### config.mk
export PLATFORM = ihp-sg13g2
export DESIGN_NAME = id_ex_stage
export DESIGN_NICKNAME = d
export VERILOG_FILES = /design/src/rtl/id_ex_stage.sv
export SDC_FILE = /design/constraint.sdc
export NUM_CORES = 1
export LEC_CHECK = 0
export BUFFER_PORTS_ARGS = -buffer_cell sg13g2_buf_2
export CAP_MARGIN = 20
export CORE_ASPECT_RATIO = 1.25
export CORE_MARGIN = 20
export CORE_UTILIZATION = 51
export CTS_CLUSTER_DIAMETER = 80
export DETAILED_ROUTE_END_ITERATION = 8
export PLACE_DENSITY = 0.85
export SLEW_MARGIN = 25
export SYNTH_ARGS = -nofsm -noshare
export SYNTH_HDL_FRONTEND = slang
export SYNTH_SLANG_ARGS = --single-unit
### constraint.sdc
create_clock -name clk -period 2.1 [get_ports clk]
set_input_delay 0.525 -clock clk [delete_from_list [all_inputs] [get_ports clk]]
set_output_delay 0.525 -clock clk [all_outputs]
set_load 0.01 [all_outputs]
### src/rtl/id_ex_stage.sv
// ID/EX pipeline register with ALU-control decode, EX/MEM and MEM/WB operand
// forwarding, and load-use hazard detection (stall + bubble insertion).

// Per-operand forwarding mux: EX/MEM beats MEM/WB, register 0 never forwards,
// and the operand reads as zero while the EX slot is empty.
module id_ex_fwd #(
  parameter int DW = 32,
  parameter int RW = 5
) (
  input  logic          en,
  input  logic [RW-1:0] src,
  input  logic [DW-1:0] reg_data,
  input  logic          exmem_reg_write,
  input  logic [RW-1:0] exmem_rd,
  input  logic [DW-1:0] exmem_alu_result,
  input  logic          memwb_reg_write,
  input  logic [RW-1:0] memwb_rd,
  input  logic [DW-1:0] memwb_wdata,
  output logic [DW-1:0] fwd_data
);
  logic hit_exmem, hit_memwb;

  assign hit_exmem = exmem_reg_write & (exmem_rd != '0) & (exmem_rd == src);
  assign hit_memwb = memwb_reg_write & (memwb_rd != '0) & (memwb_rd == src);

  // Priority select of the freshest producer for this operand
  always_comb begin
    fwd_data = '0;
    if (en) begin
      if (hit_exmem)      fwd_data = exmem_alu_result;
      else if (hit_memwb) fwd_data = memwb_wdata;
      else                fwd_data = reg_data;
    end
  end
endmodule

module id_ex_stage #(
  parameter int DW = 32,
  parameter int RW = 5
) (
  input  logic          clk,
  input  logic          rst_n,
  input  logic          id_valid,
  input  logic [RW-1:0] id_rs,
  input  logic [RW-1:0] id_rt,
  input  logic [RW-1:0] id_rd,
  input  logic [DW-1:0] id_rs_data,
  input  logic [DW-1:0] id_rt_data,
  input  logic [DW-1:0] id_imm,
  input  logic [1:0]    id_alu_op,
  input  logic [5:0]    id_funct,
  input  logic          id_alu_src,
  input  logic          id_reg_dst,
  input  logic          id_reg_write,
  input  logic          id_mem_read,
  input  logic          id_mem_write,
  input  logic          id_mem_to_reg,
  input  logic          flush,
  input  logic          exmem_reg_write,
  input  logic [RW-1:0] exmem_rd,
  input  logic [DW-1:0] exmem_alu_result,
  input  logic          memwb_reg_write,
  input  logic [RW-1:0] memwb_rd,
  input  logic [DW-1:0] memwb_wdata,
  output logic          stall,
  output logic          ex_valid,
  output logic [DW-1:0] alu_in1,
  output logic [DW-1:0] alu_in2,
  output logic [3:0]    alu_opcode,
  output logic [DW-1:0] ex_store_data,
  output logic [RW-1:0] ex_dest,
  output logic          ex_reg_write,
  output logic          ex_mem_read,
  output logic          ex_mem_write,
  output logic          ex_mem_to_reg
);
  localparam int NOPS = 2;  // operand A (rs) and B (rt)

  typedef struct packed {
    logic          valid;
    logic [RW-1:0] rs;
    logic [RW-1:0] rt;
    logic [RW-1:0] dest;
    logic [DW-1:0] rs_data;
    logic [DW-1:0] rt_data;
    logic [DW-1:0] imm;
    logic [3:0]    opcode;
    logic          alu_src;
    logic          reg_write;
    logic          mem_read;
    logic          mem_write;
    logic          mem_to_reg;
  } ex_reg_t;

  ex_reg_t ex_d, ex_q;
  logic [3:0] op_dec;
  logic [NOPS-1:0][RW-1:0] op_src;
  logic [NOPS-1:0][DW-1:0] op_reg, op_fwd;

  // Load-use: the load in EX cannot supply its data to the ID instruction in time
  assign stall = ex_q.valid & ex_q.mem_read & (ex_q.dest != '0) & id_valid &
                 ((ex_q.dest == id_rs) | (ex_q.dest == id_rt)) & ~flush;

  // ALU control decode from alu_op / funct
  always_comb begin
    op_dec = 4'b0010;
    case (id_alu_op)
      2'b01: op_dec = 4'b0110;
      2'b10: begin
        case (id_funct)
          6'b100010: op_dec = 4'b0110;
          6'b100100: op_dec = 4'b0000;
          6'b100101: op_dec = 4'b0001;
          6'b100110: op_dec = 4'b1111;
          6'b101010: op_dec = 4'b0111;
          default:   op_dec = 4'b0010;
        endcase
      end
      default: op_dec = 4'b0010;
    endcase
  end

  // Next EX contents: flush or stall loads an all-zero bubble
  always_comb begin
    ex_d = '0;
    if (!(flush | stall)) begin
      ex_d.valid      = id_valid;
      ex_d.rs         = id_rs;
      ex_d.rt         = id_rt;
      ex_d.dest       = id_reg_dst ? id_rd : id_rt;
      ex_d.rs_data    = id_rs_data;
      ex_d.rt_data    = id_rt_data;
      ex_d.imm        = id_imm;
      ex_d.opcode     = op_dec;
      ex_d.alu_src    = id_alu_src;
      // An empty ID slot must never produce side effects downstream
      ex_d.reg_write  = id_valid & id_reg_write;
      ex_d.mem_read   = id_valid & id_mem_read;
      ex_d.mem_write  = id_valid & id_mem_write;
      ex_d.mem_to_reg = id_valid & id_mem_to_reg;
    end
  end

  // ID/EX register with synchronous active-low clear
  always_ff @(posedge clk) begin
    if (!rst_n) ex_q <= '0;
    else        ex_q <= ex_d;
  end

  assign op_src = {ex_q.rt, ex_q.rs};
  assign op_reg = {ex_q.rt_data, ex_q.rs_data};

  for (genvar g = 0; g < NOPS; g++) begin : g_fwd
    id_ex_fwd #(.DW(DW), .RW(RW)) u_fwd (
      .en               (ex_q.valid),
      .src              (op_src[g]),
      .reg_data         (op_reg[g]),
      .exmem_reg_write  (exmem_reg_write),
      .exmem_rd         (exmem_rd),
      .exmem_alu_result (exmem_alu_result),
      .memwb_reg_write  (memwb_reg_write),
      .memwb_rd         (memwb_rd),
      .memwb_wdata      (memwb_wdata),
      .fwd_data         (op_fwd[g])
    );
  end

  assign ex_valid      = ex_q.valid;
  assign alu_in1       = op_fwd[0];
  assign alu_in2       = !ex_q.valid ? '0 : (ex_q.alu_src ? ex_q.imm : op_fwd[1]);
  assign ex_store_data = op_fwd[1];
  assign alu_opcode    = ex_q.opcode;
  assign ex_dest       = ex_q.dest;
  assign ex_reg_write  = ex_q.valid & ex_q.reg_write;
  assign ex_mem_read   = ex_q.valid & ex_q.mem_read;
  assign ex_mem_write  = ex_q.valid & ex_q.mem_write;
  assign ex_mem_to_reg = ex_q.valid & ex_q.mem_to_reg;
endmodule
# [After elaboration in Yosys (flattened, before gate mapping)]
# Index checks and enable logic that the tools add are counted.
[classes] eq_ne=13 n_reduce_logical=4 n_bitwise=22 mux=11
[ops] cell="32-bit 2-to-1 mux" n=8
[ops] cell="5-bit equality test" n=6
[ops] cell="6-bit equality test (second input constant)" n=5
[ops] cell="4-bit case mux with 5 select lines" n=1
[ops] cell="1-bit bitwise AND" n=18
[ops] cell="5-bit nonzero test" n=3
[ops] cell="4-bit case mux with 2 select lines" n=1
[ops] cell="5-bit 2-to-1 mux" n=1
[ops] cell="2-bit by 1-bit equality test with 1-bit output (second input constant)" n=1
[ops] cell="2-bit equality test (second input constant)" n=1
[ops] cell="1-bit NOT" n=2
[ops] cell="1-bit OR" n=2
[ops] cell="2-bit OR reduction" n=1
[word_totals] out_inout_bits=111 ff_bits=121 inputBits=205

# [Logic depth before layout (Yosys ltp)]
# Gate-level depths: netlist of the first run.
[depth] ltp_word=8 mapped_depth=8

# [Modules after synthesis]
# From an unflattened synthesis of the first run, not the netlist that was laid out.
[hier_totals] hier_cells=840 hier_area_um2=13265.0
[by_module_without_submodules] mod="id_ex_stage" n_inst=1 cells_per_inst=496 area_per_inst_um2=9197.1 seq_area_each_um2=5927.6
[by_module_without_submodules] mod="id_ex_fwd" n_inst=2 cells_per_inst=172 area_per_inst_um2=2033.9 seq_area_each_um2=0.0

# [Worst setup path after synthesis of the first run]
# No wires, ideal clock.
[synth_path] path_kind="in2out" start="in exmem_rd[0]" end="out ex_store_data[0]" path_slack_ns=0.182 required_ns=1.575 path_buffers=3 cell_stages=8 arrival_time_ns=1.393 path_cell_list="or4_1 o21ai_1 or4_1 buf_2 buf_8 buf_8 o21ai_1 a21oi_1"
[synth_via] elab_chain_cells=5
[synth_rtl] element="start: declaration" line="60" text="input logic [RW-1:0] exmem_rd,"
[synth_rtl] element="5-bit nonzero test" line="23" text="assign hit_exmem = exmem_reg_write & (exmem_rd != '0) & (exmem_rd == src);"
[synth_rtl] element="1-bit bitwise AND" line="23"
[synth_rtl] element="1-bit bitwise AND *" line="23"
[synth_rtl] element="32-bit 2-to-1 mux *" line="30" text="if (hit_exmem) fwd_data = exmem_alu_result;"
[synth_rtl] element="32-bit 2-to-1 mux *" line="29" text="if (en) begin"
[synth_rtl] element="end: declaration" line="70" text="output logic [DW-1:0] ex_store_data,"
# Every way passes the cells marked *; elsewhere a longest branch is shown, timed or not.

# [Worst setup path in the final report of the first run]
[layout_path] start="in exmem_rd[1]" end="out alu_in2[27]"
[layout_via] elab_chain_cells=7
[layout_rtl] element="5-bit nonzero test" line="23"
[layout_rtl] element="1-bit bitwise AND" line="23"
[layout_rtl] element="1-bit bitwise AND *" line="23"
[layout_rtl] element="32-bit 2-to-1 mux *" line="30"
[layout_rtl] element="32-bit 2-to-1 mux *" line="29"
[layout_rtl] element="32-bit 2-to-1 mux * (2 in a row)" line="170" text="assign alu_in2 = !ex_q.valid ? '0 : (ex_q.alu_src ? ex_q.imm : op_fwd[1]);"
[layout_rtl] element="end: declaration" line="68" text="output logic [DW-1:0] alu_in2,"
# Marked as above.

==> impl_metrics.json, run 1 <==
{
  "drive_gt1_share_pct": 36.6,
  "via_count": 8804,
  "wl_metal4_um": 5330,
  "holdBufCountCts": 0,
  "gp_congestion": 0.609,
  "start_util_pct": 52.4,
  "ys_ff_latch": 121,
  "clock_latency_ns": 0.37,
  "worst_slew_pin_slew_ns": 0.252,
  "routed-wl-metal3_um": 17600,
  "pwr-share-comb_pct": 9.2,
  "synth_top_area_share_pct": 45.6,
  "synthFlopType": "dfrbpq_1",
  "startpoint_type": "primary input",
  "fin_crit_ns": 2.25,
  "clkPwrFrac_pct": 45.2,
  "place_hpwl_um": 32000,
  "row_count": 46,
  "antenna_left": 0,
  "arrival_ns": 1.72,
  "grt_max_degree": 17,
  "post-place-ws_ns": -0.135,
  "grt_pass1_vias": 8340,
  "antenna_found_initial": 0,
  "cts_tree": "done",
  "wl_metal2_um": 21900,
  "antenna_cells": 0,
  "avgSynthCellArea_um2": 13.7,
  "drt_wl_total_um": 44800,
  "io_pins": 316,
  "power_w": 0.00711,
  "htree_levels": 5,
  "core_um2": 24800,
  "ys_top_cells_by_area": "dfrbpq_1 46%, a21oi_1 12%, nor2_1 8.7%, o21ai_1 6.8%, inv_1 6.2%",
  "grt_pass1_wl_um": 63300,
  "p_leak_nw": 474,
  "violations": "fanout limit, setup timing",
  "power.density_nw_per_um2": 341,
  "hold_path.class": "in2reg",
  "grt_usage_pct": 14.3,
  "pwr-share-seq_pct": 45.6,
  "ir_drop_mv": 6.20,
  "yosys_warnings": 1,
  "viasPerCell": 5.76,
  "drtIter0Drc": 759,
  "firstDrtPassIters": 5,
  "dieHeight_um": 219,
  "nets": 1729,
  "slew_headroom_pct": 90.0,
  "criticalPathCategory": "in2out",
  "maxCapViolations": 0,
  "ys_types": 28,
  "cts_buffers": 49,
  "die_w_um": 183,
  "cts_sinks": 121,
  "cts_root_buf": "buf_8",
  "clkTransAtPathRegs_ns": 0.02,
  "final_core_util_pct": 84.0,
  "synthTopCellsByCount": "167 x a21oi_1, 155 x nor2_1, 147 x inv_1",
  "p_switching_w": 0.00132,
  "die_area_um2": 39900,
  "setup_slack_ns": -0.146,
  "wire_per_inst_um": 29.3,
  "rsz0062_at_grt": "true",
  "yosysSeqAreaShare_pct": 45.6,
  "fin_crit_sh_pct": 107,
  "status": "finished with violations",
  "switching_share_pct": 18.5,
  "setup_viol_count_final": 82,
  "crit_path_end_kind": "output port",
  "crit_path_max_fanout": 8,
  "synth_top_area_cell": "dfrbpq_1",
  "internal_power_w": 0.00580,
  "slew_viol_final": 0,
  "syn-cell-area_um2": 13000,
  "io_buffer_count": 315,
  "fin_skew_ns": 0.00573,
  "cp.required_ns": 1.57,
  "hold_viol": 0,
  "drc": 0,
  "clock_path_buffers": 3,
  "syn_inst": 948,
  "n_tap_cell": 0,
  "drv_fanout": 1,
  "grt-ovfl-total": 0,
  "max_clock_freq_ghz": 0.445,
  "tns_ns": -4.82,
  "yosysMostFrequentCell": "a21oi_1",
  "syn_to_final_growth_pct": 60.2
}
## critical path: stages
cell and delay (ns):
buf_16 0.05, or4_1 0.07, o21ai_1 0.08, buf_1 0.10, buf_1 0.08, nor4_2 0.25, buf_8 0.17, buf_16 0.09
a22oi_1 0.07, o21ai_1 0.10, buf_2 0.13
## per-layer routing
layer,share of wire [%],global-route usage (%)
Metal4,12,2.60
Metal5,0.056,0
Metal2,49,37.4
Metal3,39,19.5
## final cells by class
class,instances,area (um^2)
clock buffers,49,1500
clock inverters,7,38.1
fillers,841,3960
inverters,147,800
multi-input cells,592,5780
flip-flops and latches,121,5930
tie cells,121,878
repair buffers,492,5900
## power groups by stage
stage	logic (W)	registers, W	clock network, W
6_report	0.000653	0.00325	0.00321
5_1_grt	0.000705	0.00325	0.00334
4_1_cts	0.000593	0.00324	0.00321
3_5_place_dp	0.000532	0.00327	0
3_3_place_gp	0.000520	0.00326	0
2_1_floorplan	0.000240	0.00326	0
## metrics by stage
step | hold WS [ns] | instance area (um^2) | instances
6_report | 0.306 | 20800 | 1529
5_1_grt | 0.278 | 20800 | 1529
4_1_cts | 0.287 | 20100 | 1515
3_5_place_dp | 0.613 | 17600 | 1448
3_3_place_gp | 0.588 | 17600 | 1448
2_1_floorplan | 0.609 | 13900 | 1068
## flip-flops by register name, indices dropped and copies added, names as in the netlist
signal      cells
ex_q          111
alu_opcode      4
ex_dest         5
ex_valid        1
## kinds of logic (layout without fill, tap and decap cells)
kind of cell	count (synthesis)	count (layout)	synth area share [%]
flops	121	121	45.6
compound gates	301	301	21.6
buf+inv	234	695	12.6
other cells	1	121	0.0558
xor+xnor	28	28	3.13
simple gates	263	263	17.0
## repair_timing
item | 4_1_cts | 5_1_grt
endpoints found under the setup margin | 96 | 96
setup buffers | 12 | 14
gates resized for setup | 99 | 66
pin swaps | 31 | 38
## placed cells by master (no fill, tap or decap), types with 34 or more instances in the layout
master    instances
a21oi_1         103
a21oi_2          64
a22oi_1          34
buf_1            86
buf_16           40
buf_2           330
buf_8            81
dfrbpq_1        118
inv_1           154
nand2_1          35
nor2_1          155
o21ai_1          98
tiehi           121
## final timing paths
check                                         start                  end  slack (ns)  cells after the start
worst min register to register   ex_q[2]$_SDFF_PP0_  ex_valid$_SDFF_PP0_        0.64                      5
worst max-delay path                    exmem_rd[1]          alu_in2[27]       -0.15                     11
worst min-delay path                 id_rs_data[24]  ex_q[97]$_SDFF_PP0_        0.31                      3
worst max register to register  ex_valid$_SDFF_PP0_  ex_q[16]$_SDFF_PP0_        0.50                      8
No activity file was read; power rests on OpenSTA's default activity.
==> inputs of run 2 (changes only) <==
--- a/config.mk
+++ b/config.mk
@@ -11,6 +11,7 @@
 export CORE_MARGIN = 20
 export CORE_UTILIZATION = 51
 export CTS_CLUSTER_DIAMETER = 80
+export CTS_CLUSTER_SIZE = 5
 export DETAILED_ROUTE_END_ITERATION = 8
 export PLACE_DENSITY = 0.85
 export SLEW_MARGIN = 25
==> constraint.sdc (replaced) <==
create_clock -name clk -period 2.1 [get_ports clk]
set_input_delay 0.21 -clock clk [delete_from_list [all_inputs] [get_ports clk]]
set_output_delay 0.21 -clock clk [all_outputs]
set_load 0.01 [all_outputs]
==> run 2 against run 1 <==
Against the previous run: the run ends with fanout limit unresolved; utilization down 3.2 points; critical path depth decreased by 2; maximum frequency is 13% higher; critical endpoint is now ex_store_data[24].
==> impl_metrics.json, run 2 (synthesized netlist as in run 1, its figures left out) <==
{
  "p_leak_nw": 481,
  "syn_to_final_growth_pct": 54.2,
  "drv_fanout": 1,
  "drive_gt1_share_pct": 27.5,
  "maxCapViolations": 0,
  "worst_slew_pin_slew_ns": 0.301,
  "fin_skew_ns": 0.00640,
  "grt_usage_pct": 14.1,
  "startpoint_type": "flip-flop",
  "grt_pass1_wl_um": 63300,
  "dieHeight_um": 219,
  "fin_crit_sh_pct": 94.5,
  "wl_metal4_um": 4780,
  "core_um2": 24800,
  "die_w_um": 183,
  "htree_levels": 5,
  "io_pins": 316,
  "cts_root_buf": "buf_8",
  "slew_viol_final": 0,
  "grt_pass1_vias": 8601,
  "multi_input_area_um2": 5430,
  "wire_per_inst_um": 27.5,
  "pwr-share-seq_pct": 45.9,
  "cts_sinks": 121,
  "row_count": 46,
  "switching_share_pct": 17.9,
  "whs_path_depth": 3,
  "cp_cell_sequence": "or2_1, a221oi_1, buf_2, buf_1, buf_2, a21oi_1, a21oi_1, a21oi_1, buf_2",
  "rrSetupSlack_ns": 0.55,
  "grt-ovfl-total": 0,
  "place_hpwl_um": 31000,
  "violations": "fanout limit",
  "antenna_left": 0,
  "grt_max_degree": 17,
  "nets": 1770,
  "tns_ns": 0,
  "min_to": "ex_q[73]$_SDFF_PP0_",
  "via_count": 8876,
  "fillers": 960,
  "regToRegStartpoint": "ex_dest[1]$_SDFF_PP0_",
  "r2r_cells": 7,
  "cts_buffers": 49,
  "reg2reg_to": "ex_q[16]$_SDFF_PP0_",
  "status": "finished with violations",
  "rsz0062_at_grt": "true",
  "firstDrtPassIters": 5,
  "setup_viol_count_final": 0,
  "n_tap_cell": 0,
  "clock_latency_ns": 0.36,
  "fin_crit_ns": 1.99,
  "seqCellArea_um2": 5930,
  "hold_viol": 0,
  "criticalPathCategory": "reg2out",
  "crit_path_end_kind": "output port",
  "ir_drop_mv": 9.63,
  "hold_path.class": "in2reg",
  "p_switching_w": 0.00127,
  "largest-register": "ex_q",
  "io_buffer_count": 315,
  "power.density_nw_per_um2": 352,
  "pwr-share-comb_pct": 9.1,
  "gp_congestion": 0.602,
  "layout_commonest_cell": "buf_2",
  "antenna_found_initial": 0,
  "cpMaxStageDelayCell": "dfrbpq_1",
  "viasPerCell": 5.65,
  "max_clock_freq_ghz": 0.504,
  "largest_reg_flops": 111,
  "wl_metal2_um": 21400,
  "start_util_pct": 52.4,
  "min_from": "id_rs_data[0]",
  "drc": 0,
  "drtIter0Drc": 619,
  "clkTransAtPathRegs_ns": 0.02,
  "routed-wl-metal3_um": 16900,
  "cts_tree": "done",
  "crit_path_max_fanout": 8,
  "die_area_um2": 39900,
  "drt_wl_total_um": 43200,
  "power_w": 0.00707,
  "clkPwrFrac_pct": 45.0,
  "arrival_ns": 1.78,
  "internal_power_w": 0.00580,
  "mostFrequentLayoutCells": "336 x buf_2, 167 x a21oi_1, 155 x nor2_1, 154 x inv_1, 121 x tiehi",
  "max_stage_delay_ns": 0.20,
  "clock_path_buffers": 3,
  "hold-worst-slack_ns": 0.0186,
  "cp.required_ns": 1.89,
  "slew_headroom_pct": 88.0,
  "antenna_cells": 0
}
run 2: cell types whose count changed in the layout (fill, tap and decap cells not counted), moves of 3 or more:
| cell | change |
|---|---|
| dlygate4sd3_1 | +100 |
| a21oi_2 | -64 |
| a21oi_1 | +64 |
| buf_2 | +6 |
| buf_1 | +3 |
| buf_8 | -45 |
| buf_16 | -24 |
run 2: worst max-delay path by stage:
stage	startpoint	to
after floorplan	exmem_rd[0]	ex_store_data[0]
after global placement	exmem_rd[0]	alu_in2[27]
after detailed placement	exmem_rd[0]	ex_store_data[16]
after CTS	ex_q[117]$_SDFF_PP0_	alu_in1[2]
after global routing	ex_q[113]$_SDFF_PP0_	alu_in2[25]
final	ex_q[111]$_SDFF_PP0_	ex_store_data[24]
run 2: per-layer routing:
| layer | GRT usage, % | share of wire (%) |
|---|---|---|
| Metal3 | 19.1 | 39 |
| Metal4 | 2.52 | 11 |
| Metal2 | 37.0 | 50 |
| Metal5 | 0.140 | 0.29 |
run 2: metrics by stage:
step | cell area, um^2 | instances | utilization, % | setup slack, ns
finish | 20000 | 1570 | 80.9 | 0.115
global route | 20000 | 1570 | 80.9 | -0.00187
CTS | 19900 | 1563 | 80.4 | 0.000629
detailed placement | 16700 | 1406 | 67.6 | 0.228
global placement | 16700 | 1406 | 67.6 | 0.313
floorplan | 13900 | 1068 | - | 0.812
run 2: power by group through the flow:
stage	logic, W	registers, W	clock network, W
finish	0.000640	0.00325	0.00318
global route	0.000695	0.00325	0.00332
CTS	0.000605	0.00324	0.00319
detailed placement	0.000477	0.00327	0
global placement	0.000465	0.00326	0
floorplan	0.000240	0.00326	0
run 2: critical path: cells and delay by family, from the launching register on:
| kind | cells | cell delay (ns) |
|---|---|---|
| flops | 1 | 0.20 |
| compound gates | 4 | 0.48 |
| simple gates | 1 | 0.13 |
| buf+inv | 4 | 0.60 |
run 2: repair_timing:
action                                  CTS  global route
hold buffers                             98             2
setup buffers                             3             5
endpoints found under the setup margin    6            60
pin swaps                                 1             4
hold endpoints to repair                 98             2
gates resized for setup                   1            18
run 2: area by class of cell:
cell class	instances	share of cell area, %
Sequential cell	121	29.6
Inverter	147	3.99
Clock buffer	49	7.50
Timing Repair Buffer	533	27.3
Clock inverter	7	0.190
Tie cell	121	4.38
Multi-Input combinational cell	592	27.1
==> inputs of run 3 (changes only) <==
--- a/config.mk
+++ b/config.mk
@@ -14,6 +14,7 @@
 export CTS_CLUSTER_SIZE = 5
 export DETAILED_ROUTE_END_ITERATION = 8
 export PLACE_DENSITY = 0.85
+export RECOVER_POWER = 100
 export SLEW_MARGIN = 25
 export SYNTH_ARGS = -nofsm -noshare
 export SYNTH_HDL_FRONTEND = slang
==> run 3 against run 2 <==
Against the previous run: combinational power down 0.6%; critical path type unchanged; global-route usage unchanged; sequential cell count unchanged; the flow still finishes with violations (fanout limit); wire length about the same; clock power about the same; largest power group unchanged.
==> impl_metrics.json, run 3 (synthesized netlist as in run 1, its figures left out) <==
{
  "clock_latency_ns": 0.36,
  "criticalPathCategory": "reg2out",
  "power.density_nw_per_um2": 353,
  "max_clock_freq_ghz": 0.498,
  "post-route-cell-area_um2": 20000,
  "antenna_left": 0,
  "firstDrtPassIters": 5,
  "nets": 1770,
  "grt_pass1_vias": 8601,
  "viasPerCell": 5.64,
  "dieHeight_um": 219,
  "grt_usage_pct": 14.1,
  "crit_path_max_fanout": 8,
  "slew_viol_final": 0,
  "p_leak_nw": 480,
  "grt_max_degree": 17,
  "grt-ovfl-total": 0,
  "setup_viol_count_final": 0,
  "start_util_pct": 52.4,
  "tns_ns": 0,
  "worst_slew_pin_slew_ns": 0.300,
  "cts_root_buf": "buf_8",
  "cts_sinks": 121,
  "n_tap_cell": 0,
  "antenna_found_initial": 0,
  "clkTransAtPathRegs_ns": 0.02,
  "placed_area_um2": 16700,
  "drv_fanout": 1,
  "die_w_um": 183,
  "place_hpwl_um": 31000,
  "drc": 0,
  "largest-register": "ex_q",
  "via_count": 8851,
  "hold_path.class": "in2reg",
  "hold_viol": 0,
  "drt_wl_total_um": 43200,
  "io_buffer_count": 315,
  "status": "finished with violations",
  "slew_headroom_pct": 88.0,
  "layout_commonest_cell": "buf_2",
  "rrSetupSlack_ns": 0.40,
  "post-place-cells": 1406,
  "crit_path_end_kind": "output port",
  "routed-wl-metal3_um": 16900,
  "row_count": 46,
  "wl_metal2_um": 21500,
  "drive_gt1_share_pct": 26.0,
  "ir_drop_mv": 9.62,
  "cts_buffers": 49,
  "largest_reg_flops": 111,
  "fin_crit_sh_pct": 95.6,
  "fin_skew_ns": 0.00635,
  "arrival_ns": 1.80,
  "wl_metal4_um": 4780,
  "fin_crit_ns": 2.01,
  "violations": "fanout limit",
  "cp.required_ns": 1.89,
  "instances_no_fill": 1570,
  "wire_per_inst_um": 27.5,
  "syn_to_final_growth_pct": 53.8,
  "antenna_cells": 0,
  "maxCapViolations": 0,
  "mostFrequentLayoutCells": "315 x buf_2, 167 x a21oi_1, 155 x nor2_1, 154 x inv_1, 121 x tiehi",
  "core_um2": 24800,
  "drtIter0Drc": 677,
  "htree_levels": 5,
  "io_pins": 316,
  "clock_path_buffers": 3,
  "cts_tree": "done",
  "gp_congestion": 0.602,
  "die_area_um2": 39900,
  "startpoint_type": "flip-flop",
  "rsz0062_at_grt": "true",
  "grt_pass1_wl_um": 63300
}
run 3: cell count changes in the layout (fill, tap and decap cells not counted):
cell,previous run,this run
and2_1,5,6
buf_2,336,315
buf_8,36,35
buf_1,89,111
and2_2,2,1
run 3: final timing paths:
| kind | startpoint | end | depth (start not counted) |
|---|---|---|---|
| setup / recovery | ex_q[111]$_SDFF_PP0_ | ex_store_data[24] | 9 |
| hold / removal | id_imm[30] | ex_q[39]$_SDFF_PP0_ | 3 |
| setup reg to reg | ex_dest[1]$_SDFF_PP0_ | ex_q[88]$_SDFF_PP0_ | 8 |
| hold reg to reg | ex_q[2]$_SDFF_PP0_ | ex_q[119]$_SDFF_PP0_ | 5 |
run 3: area by class of cell:
class,instances,area (um^2)
sequential,121,5930
fill,974,4800
inverter,147,800
tie,121,878
clock inverter,7,38.1
clock buffer,49,1500
multi-input combinational,592,5430
timing repair buffer,533,5420
run 3: timing repair:
action / CTS / global route
hold endpoints to repair: 98 / 2
endpoints found under the setup margin: 6 / 60
pin swaps: 1 / 4
setup buffers: 3 / 5
hold buffers: 98 / 2
gates resized for setup: 1 / 18
run 3: critical path, cell delays in order (launching register included):
cell and delay, ns:
dfrbpq_1 0.20, or2_1 0.13, a221oi_1 0.13, buf_1 0.14
buf_1 0.19, buf_2 0.19, a21oi_1 0.10, a21oi_1 0.14
a21oi_1 0.11, buf_2 0.10
run 3: through the flow:
stage	total power (W)	util, %	hold WS, ns	worst slack, ns
2_1_floorplan	0.00350	-	0.294	0.812
3_3_place_gp	0.00373	67.6	0.358	0.313
3_5_place_dp	0.00374	67.6	0.360	0.228
4_1_cts	0.00704	80.4	0.000432	0.000629
5_1_grt	0.00726	80.7	0.00140	-0.0199
6_report	0.00706	80.7	0.0170	0.0932
run 3: power by group:
part	switching (W)	internal, W
registers	0.0000240	0.00322
logic	0.000325	0.000311
clock network	0.000917	0.00226
total	0.00127	0.00580
run 3: per-layer routing:
| layer | share of wire [%] | track usage, % | vias up |
|---|---|---|---|
| Metal1 | - | - | 4282 |
| Metal2 | 50 | 37.0 | 3972 |
| Metal3 | 39 | 19.1 | 590 |
| Metal4 | 11 | 2.52 | 7 |
| Metal5 | 0.29 | 0.140 | - |
